[config.mk]
export PLATFORM = asap7
export DESIGN_NAME = uart_tx_ctrl_flat
export DESIGN_NICKNAME = d
export VERILOG_FILES = /design/src/rtl/uart_tx_ctrl_pkg.sv /design/src/rtl/uart_tx_ctrl_if.sv /design/src/rtl/uart_tx_bit_timer.sv /design/src/rtl/uart_tx_ctrl.sv /design/src/flat_wrapper.sv
export SDC_FILE = /design/constraint.sdc
export NUM_CORES = 1
export LEC_CHECK = 0
export ABC_AREA = 1
export BUFFER_PORTS_ARGS = -buffer_cell BUFx2_ASAP7_75t_R
export CORE_UTILIZATION = 63
export CORNER = BC
export DETAILED_ROUTE_END_ITERATION = 6
export GPL_ROUTABILITY_DRIVEN = 0
export PLACE_DENSITY = 0.86
export SYNTH_ARGS = -nofsm -noshare
export SYNTH_HDL_FRONTEND = slang
export SYNTH_SLANG_ARGS = --single-unit
[constraint.sdc]
# times in ps, capacitances in fF
create_clock -name CLK -period 605 [get_ports CLK]
set_input_delay 90.75 -clock CLK [delete_from_list [all_inputs] [get_ports CLK]]
set_output_delay 90.75 -clock CLK [all_outputs]
set_load 1 [all_outputs]
[src/rtl/uart_tx_ctrl_pkg.sv]
// uart_tx_ctrl_pkg: shared frame constants, state encodings and types for the UART transmitter
package uart_tx_ctrl_pkg;
  localparam int WIDTH = 8;
  localparam int BIT_COUNTER_WIDTH = $clog2(WIDTH);
  localparam logic PAR_EVEN = 1'b0;
  localparam logic PAR_ODD = 1'b1;
  typedef enum logic [2:0] {
    IDLE = 3'd0,
    START = 3'd1,
    DATA = 3'd2,
    PARITY = 3'd3,
    STOP = 3'd4
  } state_t;
  typedef struct packed {
    logic [WIDTH-1:0] data;
    logic par_en;
    logic par_typ;
    logic [4:0] prescale;
  } word_t;
  function automatic logic parity_bit(input logic [WIDTH-1:0] d, input logic typ);
    return typ == PAR_ODD ? ~^d : ^d;
  endfunction
endpackage

[src/rtl/uart_tx_ctrl_if.sv]
// uart_tx_ctrl_if: word-in handshake and per-frame settings for the UART transmitter
interface uart_tx_ctrl_if import uart_tx_ctrl_pkg::*; ();
  logic [WIDTH-1:0] P_DATA;
  logic Data_Valid;
  logic Data_Ready;
  logic PAR_EN;
  logic PAR_TYP;
  logic [4:0] Prescale;
  modport master (output P_DATA, Data_Valid, PAR_EN, PAR_TYP, Prescale, input Data_Ready);
  modport slave (input P_DATA, Data_Valid, PAR_EN, PAR_TYP, Prescale, output Data_Ready);
endinterface

[src/rtl/uart_tx_bit_timer.sv]
// uart_tx_bit_timer: per-bit edge counter (wraps at prescale-1, 0 means 32) and data bit counter
module uart_tx_bit_timer import uart_tx_ctrl_pkg::*; (
  input logic clk,
  input logic rst,
  input logic run,
  input logic in_data,
  input logic [4:0] prescale,
  output logic bit_done,
  output logic last_bit
);
  logic [4:0] edge_cnt;
  logic [BIT_COUNTER_WIDTH-1:0] bit_cnt;
  // prescale 0 makes prescale-1 wrap to 31, giving 32-cycle bits
  assign bit_done = edge_cnt == prescale - 5'd1;
  assign last_bit = bit_cnt == BIT_COUNTER_WIDTH'(WIDTH - 1);
  always_ff @(posedge clk)
    if (rst || !run) edge_cnt <= '0;
    else edge_cnt <= bit_done ? '0 : edge_cnt + 5'd1;
  always_ff @(posedge clk)
    if (rst) bit_cnt <= '0;
    else if (in_data && bit_done) bit_cnt <= last_bit ? '0 : bit_cnt + 1'b1;
endmodule

[src/rtl/uart_tx_ctrl.sv]
// uart_tx_ctrl: UART transmitter (start, LSB-first data, optional parity, stop)
// define UART_TX_HOLD_BUF_EN to add a one-entry holding buffer for gapless frames
module uart_tx_ctrl import uart_tx_ctrl_pkg::*; (
  input logic CLK,
  input logic RST,
  uart_tx_ctrl_if.slave bus,
  output logic TX_OUT,
  output logic busy
);
  state_t state, state_n;
  word_t in_word, load_word;
  logic [WIDTH-1:0] shreg, shreg_n;
  logic [4:0] prescale_r;
  logic par_en_r, par_r, load, accept, stop_end, bit_done, last_bit, tx_n;
  assign in_word = '{data: bus.P_DATA, par_en: bus.PAR_EN, par_typ: bus.PAR_TYP, prescale: bus.Prescale};
  assign accept = bus.Data_Valid && bus.Data_Ready;
  assign stop_end = state == STOP && bit_done;
`ifdef UART_TX_HOLD_BUF_EN
  word_t hold;
  logic hold_full, take_in;
  assign bus.Data_Ready = !hold_full;
  // a word arriving while idle or exactly at stop end skips the hold register
  assign take_in = accept && (state == IDLE || stop_end);
  assign load = take_in || (stop_end && hold_full);
  assign load_word = hold_full ? hold : in_word;
  always_ff @(posedge CLK)
    if (RST) hold_full <= 1'b0;
    else if (accept && !take_in) begin
      hold <= in_word;
      hold_full <= 1'b1;
    end else if (stop_end) hold_full <= 1'b0;
`else
  assign bus.Data_Ready = state == IDLE;
  assign load = accept;
  assign load_word = in_word;
`endif
  uart_tx_bit_timer u_timer (
    .clk(CLK),
    .rst(RST),
    .run(state != IDLE),
    .in_data(state == DATA),
    .prescale(prescale_r),
    .bit_done(bit_done),
    .last_bit(last_bit)
  );
  always_comb begin
    state_n = IDLE;
    case (state)
      IDLE: state_n = load ? START : IDLE;
      START: state_n = bit_done ? DATA : START;
      DATA: state_n = !(bit_done && last_bit) ? DATA : par_en_r ? PARITY : STOP;
      PARITY: state_n = bit_done ? STOP : PARITY;
      STOP: state_n = !bit_done ? STOP : load ? START : IDLE;
      default: state_n = IDLE;
    endcase
    shreg_n = load ? load_word.data : (state == DATA && bit_done) ? shreg >> 1 : shreg;
    // line level is computed from the next state so TX_OUT leaves a flop
    tx_n = state_n == START ? 1'b0 : state_n == DATA ? shreg_n[0] : state_n == PARITY ? par_r : 1'b1;
  end
  always_ff @(posedge CLK)
    if (RST) begin
      state <= IDLE;
      TX_OUT <= 1'b1;
      busy <= 1'b0;
      shreg <= '0;
      par_en_r <= 1'b0;
      par_r <= 1'b0;
      prescale_r <= '0;
    end else begin
      state <= state_n;
      TX_OUT <= tx_n;
      busy <= state_n != IDLE;
      shreg <= shreg_n;
      if (load) begin
        par_en_r <= load_word.par_en;
        par_r <= parity_bit(load_word.data, load_word.par_typ);
        prescale_r <= load_word.prescale;
      end
    end
endmodule

[src/flat_wrapper.sv]
// flat-port wrapper written by rule: the top's interface ports become plain ports
module uart_tx_ctrl_flat import uart_tx_ctrl_pkg::*;
  (CLK, RST, TX_OUT, busy, bus_P_DATA, bus_Data_Valid, bus_PAR_EN, bus_PAR_TYP, bus_Prescale, bus_Data_Ready);
  uart_tx_ctrl_if bus_i ();
  input logic CLK;
  input logic RST;
  output logic TX_OUT;
  output logic busy;
  input wire logic [$bits(bus_i.P_DATA)-1:0] bus_P_DATA;
  input wire logic [$bits(bus_i.Data_Valid)-1:0] bus_Data_Valid;
  input wire logic [$bits(bus_i.PAR_EN)-1:0] bus_PAR_EN;
  input wire logic [$bits(bus_i.PAR_TYP)-1:0] bus_PAR_TYP;
  input wire logic [$bits(bus_i.Prescale)-1:0] bus_Prescale;
  output wire logic [$bits(bus_i.Data_Ready)-1:0] bus_Data_Ready;
  assign bus_i.P_DATA = bus_P_DATA;
  assign bus_i.Data_Valid = bus_Data_Valid;
  assign bus_i.PAR_EN = bus_PAR_EN;
  assign bus_i.PAR_TYP = bus_PAR_TYP;
  assign bus_i.Prescale = bus_Prescale;
  assign bus_Data_Ready = bus_i.Data_Ready;
  uart_tx_ctrl u_core (.CLK(CLK), .RST(RST), .bus(bus_i), .TX_OUT(TX_OUT), .busy(busy));
endmodule
Word level (Yosys, flattened, before mapping)
Index checks and enable logic that the tools add are counted.
{"block": "totals", "elab_cells": 48, "output_inout_bits": 3, "regBits": 28, "inputBits": 18}
{"block": "classes", "n_addsub": 3, "n_eq_ne": 9, "n_reduce_logical": 12, "muxes": 14}
{"op": "$mux 8", "count": 2}
{"op": "$mux 3", "count": 5}
{"op": "$pmux 3 s5", "count": 1}
{"op": "$eq 3x2->1 const B", "count": 4}
{"op": "$reduce_xnor 8->1", "count": 1}
{"op": "$reduce_xor 8->1", "count": 1}
{"op": "$eq 3x1->1 const B", "count": 2}
{"op": "$eq 3x3->1 const B", "count": 2}
{"op": "$reduce_bool 3->1", "count": 2}
{"op": "$add 5x1->5 const B", "count": 1}
{"op": "$eq 5x5->1", "count": 1}
{"op": "$mux 1", "count": 5}
{"op": "$sub 5x1->5 const B", "count": 1}
{"op": "$add 3x1->3 const B", "count": 1}
{"op": "$logic_and 1x1->1", "count": 3}
{"op": "$logic_not 3->1", "count": 1}
{"op": "$mux 2", "count": 1}
{"op": "$reduce_bool 2->1", "count": 1}
{"op": "$reduce_or 2->1", "count": 1}
{"op": "$logic_not 1->1", "count": 1}
{"op": "$logic_or 1x1->1", "count": 1}

Depth between registers and ports, before layout
Gate-level depths: netlist (run 1).
{"block": "depth", "word_depth": 9, "mapped_depth": 14, "ltp_nobuf": 14}

Cells and area by module
A second synthesis (run 1) with hierarchy kept.
{"block": "unflattened", "cells_unflattened": 231, "area_unflattened_um2": 28.387}
{"module": "uart_tx_ctrl", "cells_each": 144, "seq_area_each_um2": 5.832, "n_inst": 1, "area_per_inst_um2": 17.758}
{"module": "uart_tx_bit_timer", "cells_each": 87, "seq_area_each_um2": 2.333, "n_inst": 1, "area_per_inst_um2": 10.629}

Least setup slack after synthesis (run 1)
OpenSTA, ideal clock, no wires.
{"block": "synth_timing", "path_kind": "reg2reg", "startpoint": "reg u_core.prescale_r[0]", "endpoint": "reg u_core.TX_OUT", "path_stages_with_launch": 11, "slack_ps": 376.3, "setup_time_ps": 15.3, "path_buffers": 0, "period_less_slack_ps": 228.7, "required_ps": 589.7, "arrival_ps": 213.4, "path_cell_list": "DFFHQNx1 NAND3x2 XOR2x1 XOR2x2 NAND3x2 INVx8 NAND2x2 NAND2x2 INVx2 OAI21x1 NAND2x2"}
{"block": "synth_via", "elab_chain_cells": 9, "elab_cells_between_ends": 17, "cone_classes": "1 x add/sub; 4 x eq/ne; 10 x mux; 2 x reduce/logical"}
{"item": "from (decl)", "line": "uart_tx_ctrl.sv:13", "source": "logic [4:0] prescale_r;"}
{"item": "from (signal assigned)", "line": "uart_tx_ctrl.sv:77", "source": "prescale_r <= load_word.prescale;"}
{"item": "$sub 5x1->5 *", "line": "uart_tx_bit_timer.sv:14", "source": "assign bit_done = edge_cnt == prescale - 5'd1;"}
{"item": "$eq 5x5->1 *", "line": "uart_tx_bit_timer.sv:14"}
{"item": "$logic_and 1x1->1", "line": "uart_tx_ctrl.sv:51", "source": "DATA: state_n = !(bit_done && last_bit) ? DATA : par_en_r ? PARITY : STOP;"}
{"item": "$mux 3", "line": "uart_tx_ctrl.sv:51"}
{"item": "$pmux 3 s5", "line": "uart_tx_ctrl.sv:48", "source": "case (state)"}
{"item": "$eq 3x2->1", "line": "uart_tx_ctrl.sv:58", "source": "tx_n = state_n == START ? 1'b0 : state_n == DATA ? shreg_n[0] : state_n == PARITY ? par_r : 1'b1;"}
{"item": "$mux 1 (2 in a row)", "line": "uart_tx_ctrl.sv:58"}
{"item": "$mux 1 *", "line": "uart_tx_ctrl.sv:58"}
{"item": "to (signal assigned)", "line": "uart_tx_ctrl.sv:71", "source": "TX_OUT <= tx_n;"}
{"item": "to (decl)", "line": "uart_tx_ctrl.sv:7", "source": "output logic TX_OUT,"}
Every way passes the cells marked *; elsewhere a longest branch is shown, timed or not. The select of a mux whose other input is x is not followed.
A chain may end at the register's enable or synchronous reset.

Final worst setup path (run 1)
{"block": "layout_timing", "startpoint": "reg u_core.prescale_r[1]", "endpoint": "reg u_core.TX_OUT"}
The elaborated chain is that of the path after synthesis.

==> results of run 1 <==
-- layout make-up --
class	instances	area [um^2]	share of cell area
Tap cell	46	1.341	0.04745
Timing Repair Buffer	20	1.458	0.05157
Multi-Input combinational cell	131	15.13	0.5353
Sequential cell	28	8.165	0.2888
Clock buffer	4	0.3353	0.01186
Inverter	38	1.837	0.06498
-- cell usage in the layout, fill, tap and decap left out --
cell type / instances
XOR2x2: 12
NAND2x2: 5
OR3x1: 1
XNOR2x2: 1
XOR2x1: 1
XNOR2x1: 1
NAND3x2: 2
AND3x1: 8
AOI21x1: 16
OA211x2: 4
DFFHQNx1: 28
AND2x2: 7
INVx8: 1
BUFx4f: 1
AOI22x1: 7
OAI21x1: 6
INVx2: 3
NAND3x1: 4
OR2x2: 1
INVx3: 1
INVx1: 33
NOR2x2: 2
NOR2x1: 13
NOR3x1: 1
OA21x2: 8
NAND2x1: 28
BUFx2: 23
AO21x1: 2
AND2x6: 1
-- layer usage --
metal  part of all wire  global-route usage  wire (um)
M3                 0.53              0.1561        196
M4                0.057             0.01996         21
M2                 0.37              0.1457        137
M6                    0                   0          0
M7                    0                   0          0
M5                0.038             0.02033         14
-- report_power, final --
group / switching, uW / leakage (uW) / internal [uW] / total (uW)
clock: 21.3 / 0.000217 / 10.8 / 32.1
sequential: 5.54 / 0.00453 / 78.4 / 83.9
combinational: 35.0 / 0.0128 / 29.0 / 64.1
total: 61.9 / 0.0176 / 118 / 180
-- sequential cells by signal, summed over array words and instances, names as in the netlist --
register	count
u_core.shreg	8
u_core.prescale_r	5
u_core.u_timer.edge_cnt	5
u_core.state	3
u_core.u_timer.bit_cnt	3
u_core.TX_OUT	1
u_core.busy	1
u_core.par_en_r	1
u_core.par_r	1
-- cells by family (layout without fill, tap and decap cells) --
logic type	Yosys count	count (layout)
AOI/OAI and AO/OA	43	43
xor gates and xnor gates	15	15
buffers and inverters	43	62
DFF	28	28
and+or+nand+nor	73	73
-- through the flow --
| step | utilization | hold WS, ps | power [uW] | area, um^2 |
|---|---|---|---|---|
| 6_report | 0.7206 | 42.96 | 180.1 | 28.27 |
| 3_5_place_dp | 0.7120 | 41.88 | 151.0 | 27.94 |
| 5_1_grt | 0.7206 | 44.23 | 185.2 | 28.27 |
| 4_1_cts | 0.7206 | 43.41 | 181.0 | 28.27 |
| 3_3_place_gp | 0.7120 | 41.13 | 149.7 | 27.94 |
| 2_1_floorplan | - | 39.81 | 143.7 | 25.57 |
-- final timing paths --
check | startpoint | end | slack [ps] | cells after the start
max | u_core.prescale_r[1] | u_core.TX_OUT | 350 | 10
min | u_core.u_timer.bit_cnt[2] | u_core.u_timer.bit_cnt[2] | 43 | 1
max reg2reg | u_core.prescale_r[1] | u_core.TX_OUT | 350 | 10
min reg2reg | u_core.u_timer.bit_cnt[2] | u_core.u_timer.bit_cnt[2] | 43 | 1
-- worst reg2reg max path, stage delays in order, from the launching register on --
cell	delay, ps
DFFHQNx1	66
NAND3x2	34
XOR2x1	21
XOR2x2	31
NAND3x2	30
INVx8	14
NAND2x2	13
NAND2x2	10
INVx2	8
OAI21x1	10
NAND2x2	10
==> metrics.yaml, run 1 <==
clock_network:
  cts_buffer_depth: 2
  postCtsSetupBuffers: 0
  cts_hold_buf: 0
  cts_buffers: 3
  root_buffer: "BUFx2"
  clock_latency_ps: 38
  cts.sinks: 28
  clk_pin_slew_worst_paths_ps: 35
  cts_tree: "built"
  ctsResizeCount: 0
  h-tree-depth: 1
routing:
  first_pass_iters: 2
  via_per_inst: 5.899
  num_vias: 1575
  antenna_left: 0
  drt_wl_total_um: 370
  post_drt_wl_per_cell_um: 1.386
  drcViolationCount: 0
  first_iter_violations: 16
logic_synthesis:
  synthCells: 202
  synth.largest_area_cell: "DFFHQNx1"
  synth_top_area_frac: 0.3193
  ys_seq_elements: 28
  yosysWarnings: 1
  yosys.area_share.simple: 0.2993
  avgSynthCellArea_um2: 0.1266
  ys_seq_area_frac: 0.3193
  synth_compound_area_frac: 0.1973
  synth_common_cells: "INVx1, DFFHQNx1, NAND2x1"
  syn_area_um2: 25.57
  ys_async_sr_fraction: 0
  yosysMostFrequentCell: "INVx1"
  synth_cell_types: 29
  synth_fa_ha_area_frac: 0
  netlist_top_cells_area: "DFFHQNx1, NAND2x1, XOR2x2, AOI21x1, INVx1"
  synthFlopType: "DFFHQNx1"
  synthesis.nets: 220
  synthXorXnorAreaFrac: 0.09521
  synth_comb_area_leader: "simple AND/OR/NAND/NOR gates"
placed_design:
  dp_hpwl_um: 312.1
  portBuffers: 20
  dp_cells: 263
  dp_slack_ps: 351.5
sta:
  final-hold-violation-count: 0
  slew-limit-headroom: 0.7048
  slew_viol_final: 0
  fin_crit_sh: 0.4212
  clock_skew_ps: 3.483
  rsz0062_at_grt: "no"
  fmax_mhz: 3924
  worst_slew_pin_slew_ps: 94.48
  worst_slack_ps: 350.2
  period_needed_ps: 254.8
  setup_tns_ps: 0
  final-setup-viol-count: 0
hold_path:
  hp-class: "reg2reg"
pwr:
  leakage_uw: 0.01759
  ir_drop_mv: 1.927
  p_per_area_nw_per_um2: 6370
grt:
  grt_pass1_wl_um: 637
  overflow: 0
  grt_max_degree: 17
  grt_pass1_vias: 1589
  grt_usage: 0.07082
worst_setup_path:
  cp_top_family: "simple AND/OR/NAND/NOR gates"
  cp.required_ps: 635
  start_kind: "flip-flop"
  end_kind: "flip-flop"
  crit_arrival_ps: 285
  crit_slowest_cell: "DFFHQNx1"
  crit_top_cell: "NAND2x2"
  path_buf_inv: 2
  crit_type: "reg2reg"
  crit_chain: "NAND3x2 > XOR2x1 > XOR2x2 > NAND3x2 > INVx8 > NAND2x2 > NAND2x2 > INVx2 > OAI21x1 > NAND2x2"
  slowest_delay_ps: 66
  cp_max_fo: 9
floorplan:
  core_area_um2: 39.23
  die_area_um2: 70.07
  die_w_um: 8.371
  fp-row-count: 23
  start_util: 0.6518
  ioPinCount: 21
  die_y_um: 8.371
finish:
  area_delta_synth_final_pct: 10.55
  fillers: 216
  instances_no_fill: 267
  final_nets: 240
  drive_gt1_frac: 0.3258
  diodes: 0
status:
  status: "finished, final reports clean"
run:
  maxCapViolCount: 0
Note: power is estimated with default switching activity, not from simulation.
==> run 2, diff against run 1 <==
--- a/config.mk
+++ b/config.mk
@@ -5,13 +5,13 @@
 export SDC_FILE = /design/constraint.sdc
 export NUM_CORES = 1
 export LEC_CHECK = 0
-export ABC_AREA = 1
+export ABC_AREA = 0
 export BUFFER_PORTS_ARGS = -buffer_cell BUFx2_ASAP7_75t_R
-export CORE_UTILIZATION = 63
+export CORE_UTILIZATION = 52
 export CORNER = BC
 export DETAILED_ROUTE_END_ITERATION = 6
 export GPL_ROUTABILITY_DRIVEN = 0
-export PLACE_DENSITY = 0.86
+export PLACE_DENSITY = 0.77
 export SYNTH_ARGS = -nofsm -noshare
 export SYNTH_HDL_FRONTEND = slang
 export SYNTH_SLANG_ARGS = --single-unit
==> constraint.sdc (replaced) <==
# times in ps, capacitances in fF
create_clock -name CLK -period 225 [get_ports CLK]
set_input_delay 33.75 -clock CLK [delete_from_list [all_inputs] [get_ports CLK]]
set_output_delay 33.75 -clock CLK [all_outputs]
set_load 1 [all_outputs]
==> run 2 against run 1 <==
Against the previous run: combinational power rose by 98%; critical path type unchanged; global-route usage is 0.81 points lower; critical path depth is 3 lower; via count down 6.7%; clock power increased to 2.7 times the previous value; sequential share of layout area is 2.9 points higher; cell area shrank 8.9%; count of clock-buffer cells in the layout stayed put; largest power group unchanged; non-clock buffer count up 4; highest routed layer unchanged.
==> metrics.yaml, run 2 <==
clock_network:
  cts_buffers: 3
  cts_hold_buf: 0
  cts_buffer_depth: 2
  h-tree-depth: 1
  clk_pin_slew_worst_paths_ps: 34
  cts.sinks: 28
  clock_latency_ps: 39
  root_buffer: "BUFx2"
  cts_tree: "built"
worst_setup_path:
  start_kind: "flip-flop"
  cp.required_ps: 255
  crit_type: "reg2reg"
  end_kind: "flip-flop"
  cp_max_fo: 8
  crit_chain: "AND4x1 > XNOR2x2 > AND2x4 > NAND2x2 > AOI221x1 > NAND3x1 > OA31x2"
  crit_arrival_ps: 248
  slowest_delay_ps: 55
  crit_slowest_cell: "DFFHQNx2"
  cp_top_family: "simple AND/OR/NAND/NOR gates"
  path_buf_inv: 0
sta:
  slew_viol_final: 0
  setup_tns_ps: 0
  fin_crit_sh: 0.9687
  rsz0062_at_grt: "no"
  final-hold-violation-count: 0
  final-setup-viol-count: 0
  fmax_mhz: 4588
  worst_slack_ps: 7.036
  worst_slew_pin_slew_ps: 70.79
  clock_skew_ps: 4.159
  slew-limit-headroom: 0.7788
  period_needed_ps: 218.0
hold_path:
  hp-class: "in2reg"
routing:
  drt_wl_total_um: 358
  first_pass_iters: 2
  wirelength_m2_um: 147
  num_vias: 1470
  first_iter_violations: 34
  via_per_inst: 6.203
  drcViolationCount: 0
  antenna_left: 0
  post_drt_wl_per_cell_um: 1.511
  wl_m4_um: 28
  m3WireLength_um: 173
finish:
  diodes: 0
  final_nets: 208
  fillers: 226
  largest-register: "u_core.shreg"
  final_cell_mix: "DFFHQNx1, BUFx2, INVx1"
  largest_reg_flops: 8
  layout_commonest_cell: "DFFHQNx1"
  regArea_um2: 8.194
  reg_top3: "u_core.shreg x8, u_core.prescale_r x5, u_core.u_timer.edge_cnt x5"
  drive_gt1_frac: 0.4339
  multi_input_area_um2: 13.14
  area_delta_synth_final_pct: 13.78
placed_design:
  dp_slack_ps: 4.555
  dp_hpwl_um: 277.3
  portBuffers: 20
logic_synthesis:
  synthesis.nets: 186
  ys_seq_elements: 28
  syn_area_um2: 22.64
  yosysMostFrequentCell: "DFFHQNx1"
  synthFlopType: "DFFHQNx1"
  ys_async_sr_fraction: 0
  synth_cell_types: 31
  synth.largest_area_cell: "DFFHQNx1"
  synthCells: 168
  netlist_top_cells_area: "DFFHQNx1, XNOR2x2, AND3x1, XOR2x2, AND2x2"
  ys_seq_area_frac: 0.3606
  avgSynthCellArea_um2: 0.1348
  yosysWarnings: 1
  synth_common_cells: "DFFHQNx1, INVx1, AND3x1"
  synth_top_area_frac: 0.3606
status:
  status: "finished, final reports clean"
grt:
  grt_pass1_wl_um: 615
  overflow: 0
  grt_usage: 0.06275
  grt_pass1_vias: 1438
  grt_max_degree: 17
floorplan:
  ioPinCount: 21
  fp-row-count: 24
  die_y_um: 8.598
  die_area_um2: 73.93
  start_util: 0.5348
  core_area_um2: 42.34
  die_w_um: 8.598
run:
  maxCapViolCount: 0
pwr:
  p_comb_frac: 0.295
  ir_drop_mv: 3.936
  p_per_area_nw_per_um2: 16700
  p_int_uw: 304.3
  leakage_uw: 0.01640
  power_switching_uw: 125.9
  swShare: 0.2926
  clock_power_share: 0.201
  pwr-share-seq: 0.504
==> run 2: changes by cell type after synthesis, moves of 6 or more <==
cell	before	now
AND3x1	8	14
AOI21x1	16	5
INVx1	33	19
NOR2x1	13	2
OR3x1	1	8
OR2x2	1	7
NAND2x1	28	9
XNOR2x2	1	10
==> run 2: power by group through the flow <==
| stage | sequential, uW | clock, uW | combinational [uW] |
|---|---|---|---|
| floorplan | 222 | 0 | 108 |
| global placement | 224 | 0 | 124 |
| detailed placement | 224 | 0 | 126 |
| CTS | 217 | 86.9 | 126 |
| global route | 218 | 92.1 | 132 |
| finish | 217 | 86.5 | 127 |
==> run 2: repair_timing <==
action / CTS / global route
setup buffers: 0 / 1
endpoints found under the setup margin: 0 / 1
gates resized for setup: 0 / 2
==> run 2: worst paths after layout <==
kind	cells after the start	slack [ps]	to	start
max	7	7	u_core.TX_OUT	u_core.prescale_r[1]
min	3	9	u_core.shreg[5]	bus_P_DATA[5]
max reg2reg	7	7	u_core.TX_OUT	u_core.prescale_r[1]
min reg2reg	2	47	u_core.shreg[5]	u_core.shreg[5]
==> run 2: logic make-up after synthesis <==
| family | share of synthesized area |
|---|---|
| AND/OR/NAND/NOR | 0.2601 |
| AO/OA/AOI/OAI | 0.1919 |
| flip-flops | 0.3606 |
| buffers and inverters | 0.05924 |
| XOR/XNOR | 0.1281 |
==> run 2: layout make-up <==
type | instances | share of cell area
repair buffers | 24 | 0.07244
multi-input cells | 114 | 0.5099
inverters | 19 | 0.03226
clock buffers | 4 | 0.01302
well taps | 48 | 0.05433
flip-flops and latches | 28 | 0.3181
==> run 2: routing by layer <==
metal,share of wire,vias to the layer above,global-route usage
M5,0.025,0,0.01667
M7,0,-,0
M2,0.41,793,0.1298
M3,0.48,56,0.1283
M6,0,0,0
M1,-,611,-
M4,0.078,10,0.02798
==> run 2: worst register-to-register path: cells and delay by family (launching register included) <==
kind,cells,stage delay [ps]
XOR/XNOR,1,26
AO/OA/AOI/OAI,2,48
flip-flops,1,54
AND/OR/NAND/NOR,4,83
==> run 2: stage by stage <==
step / hold slack (ps) / total power, uW / utilization / std cells / area, um^2
3_3_place_gp: 44.43 / 347.7 / 0.5978 / 232 / 25.31
3_5_place_dp: 45.06 / 349.7 / 0.5978 / 232 / 25.31
5_1_grt: 7.959 / 441.7 / 0.6085 / 237 / 25.76
2_1_floorplan: 36.94 / 330.5 / - / 168 / 22.64
4_1_cts: 9.195 / 429.9 / 0.6057 / 236 / 25.65
6_report: 9.044 / 430.2 / 0.6085 / 237 / 25.76
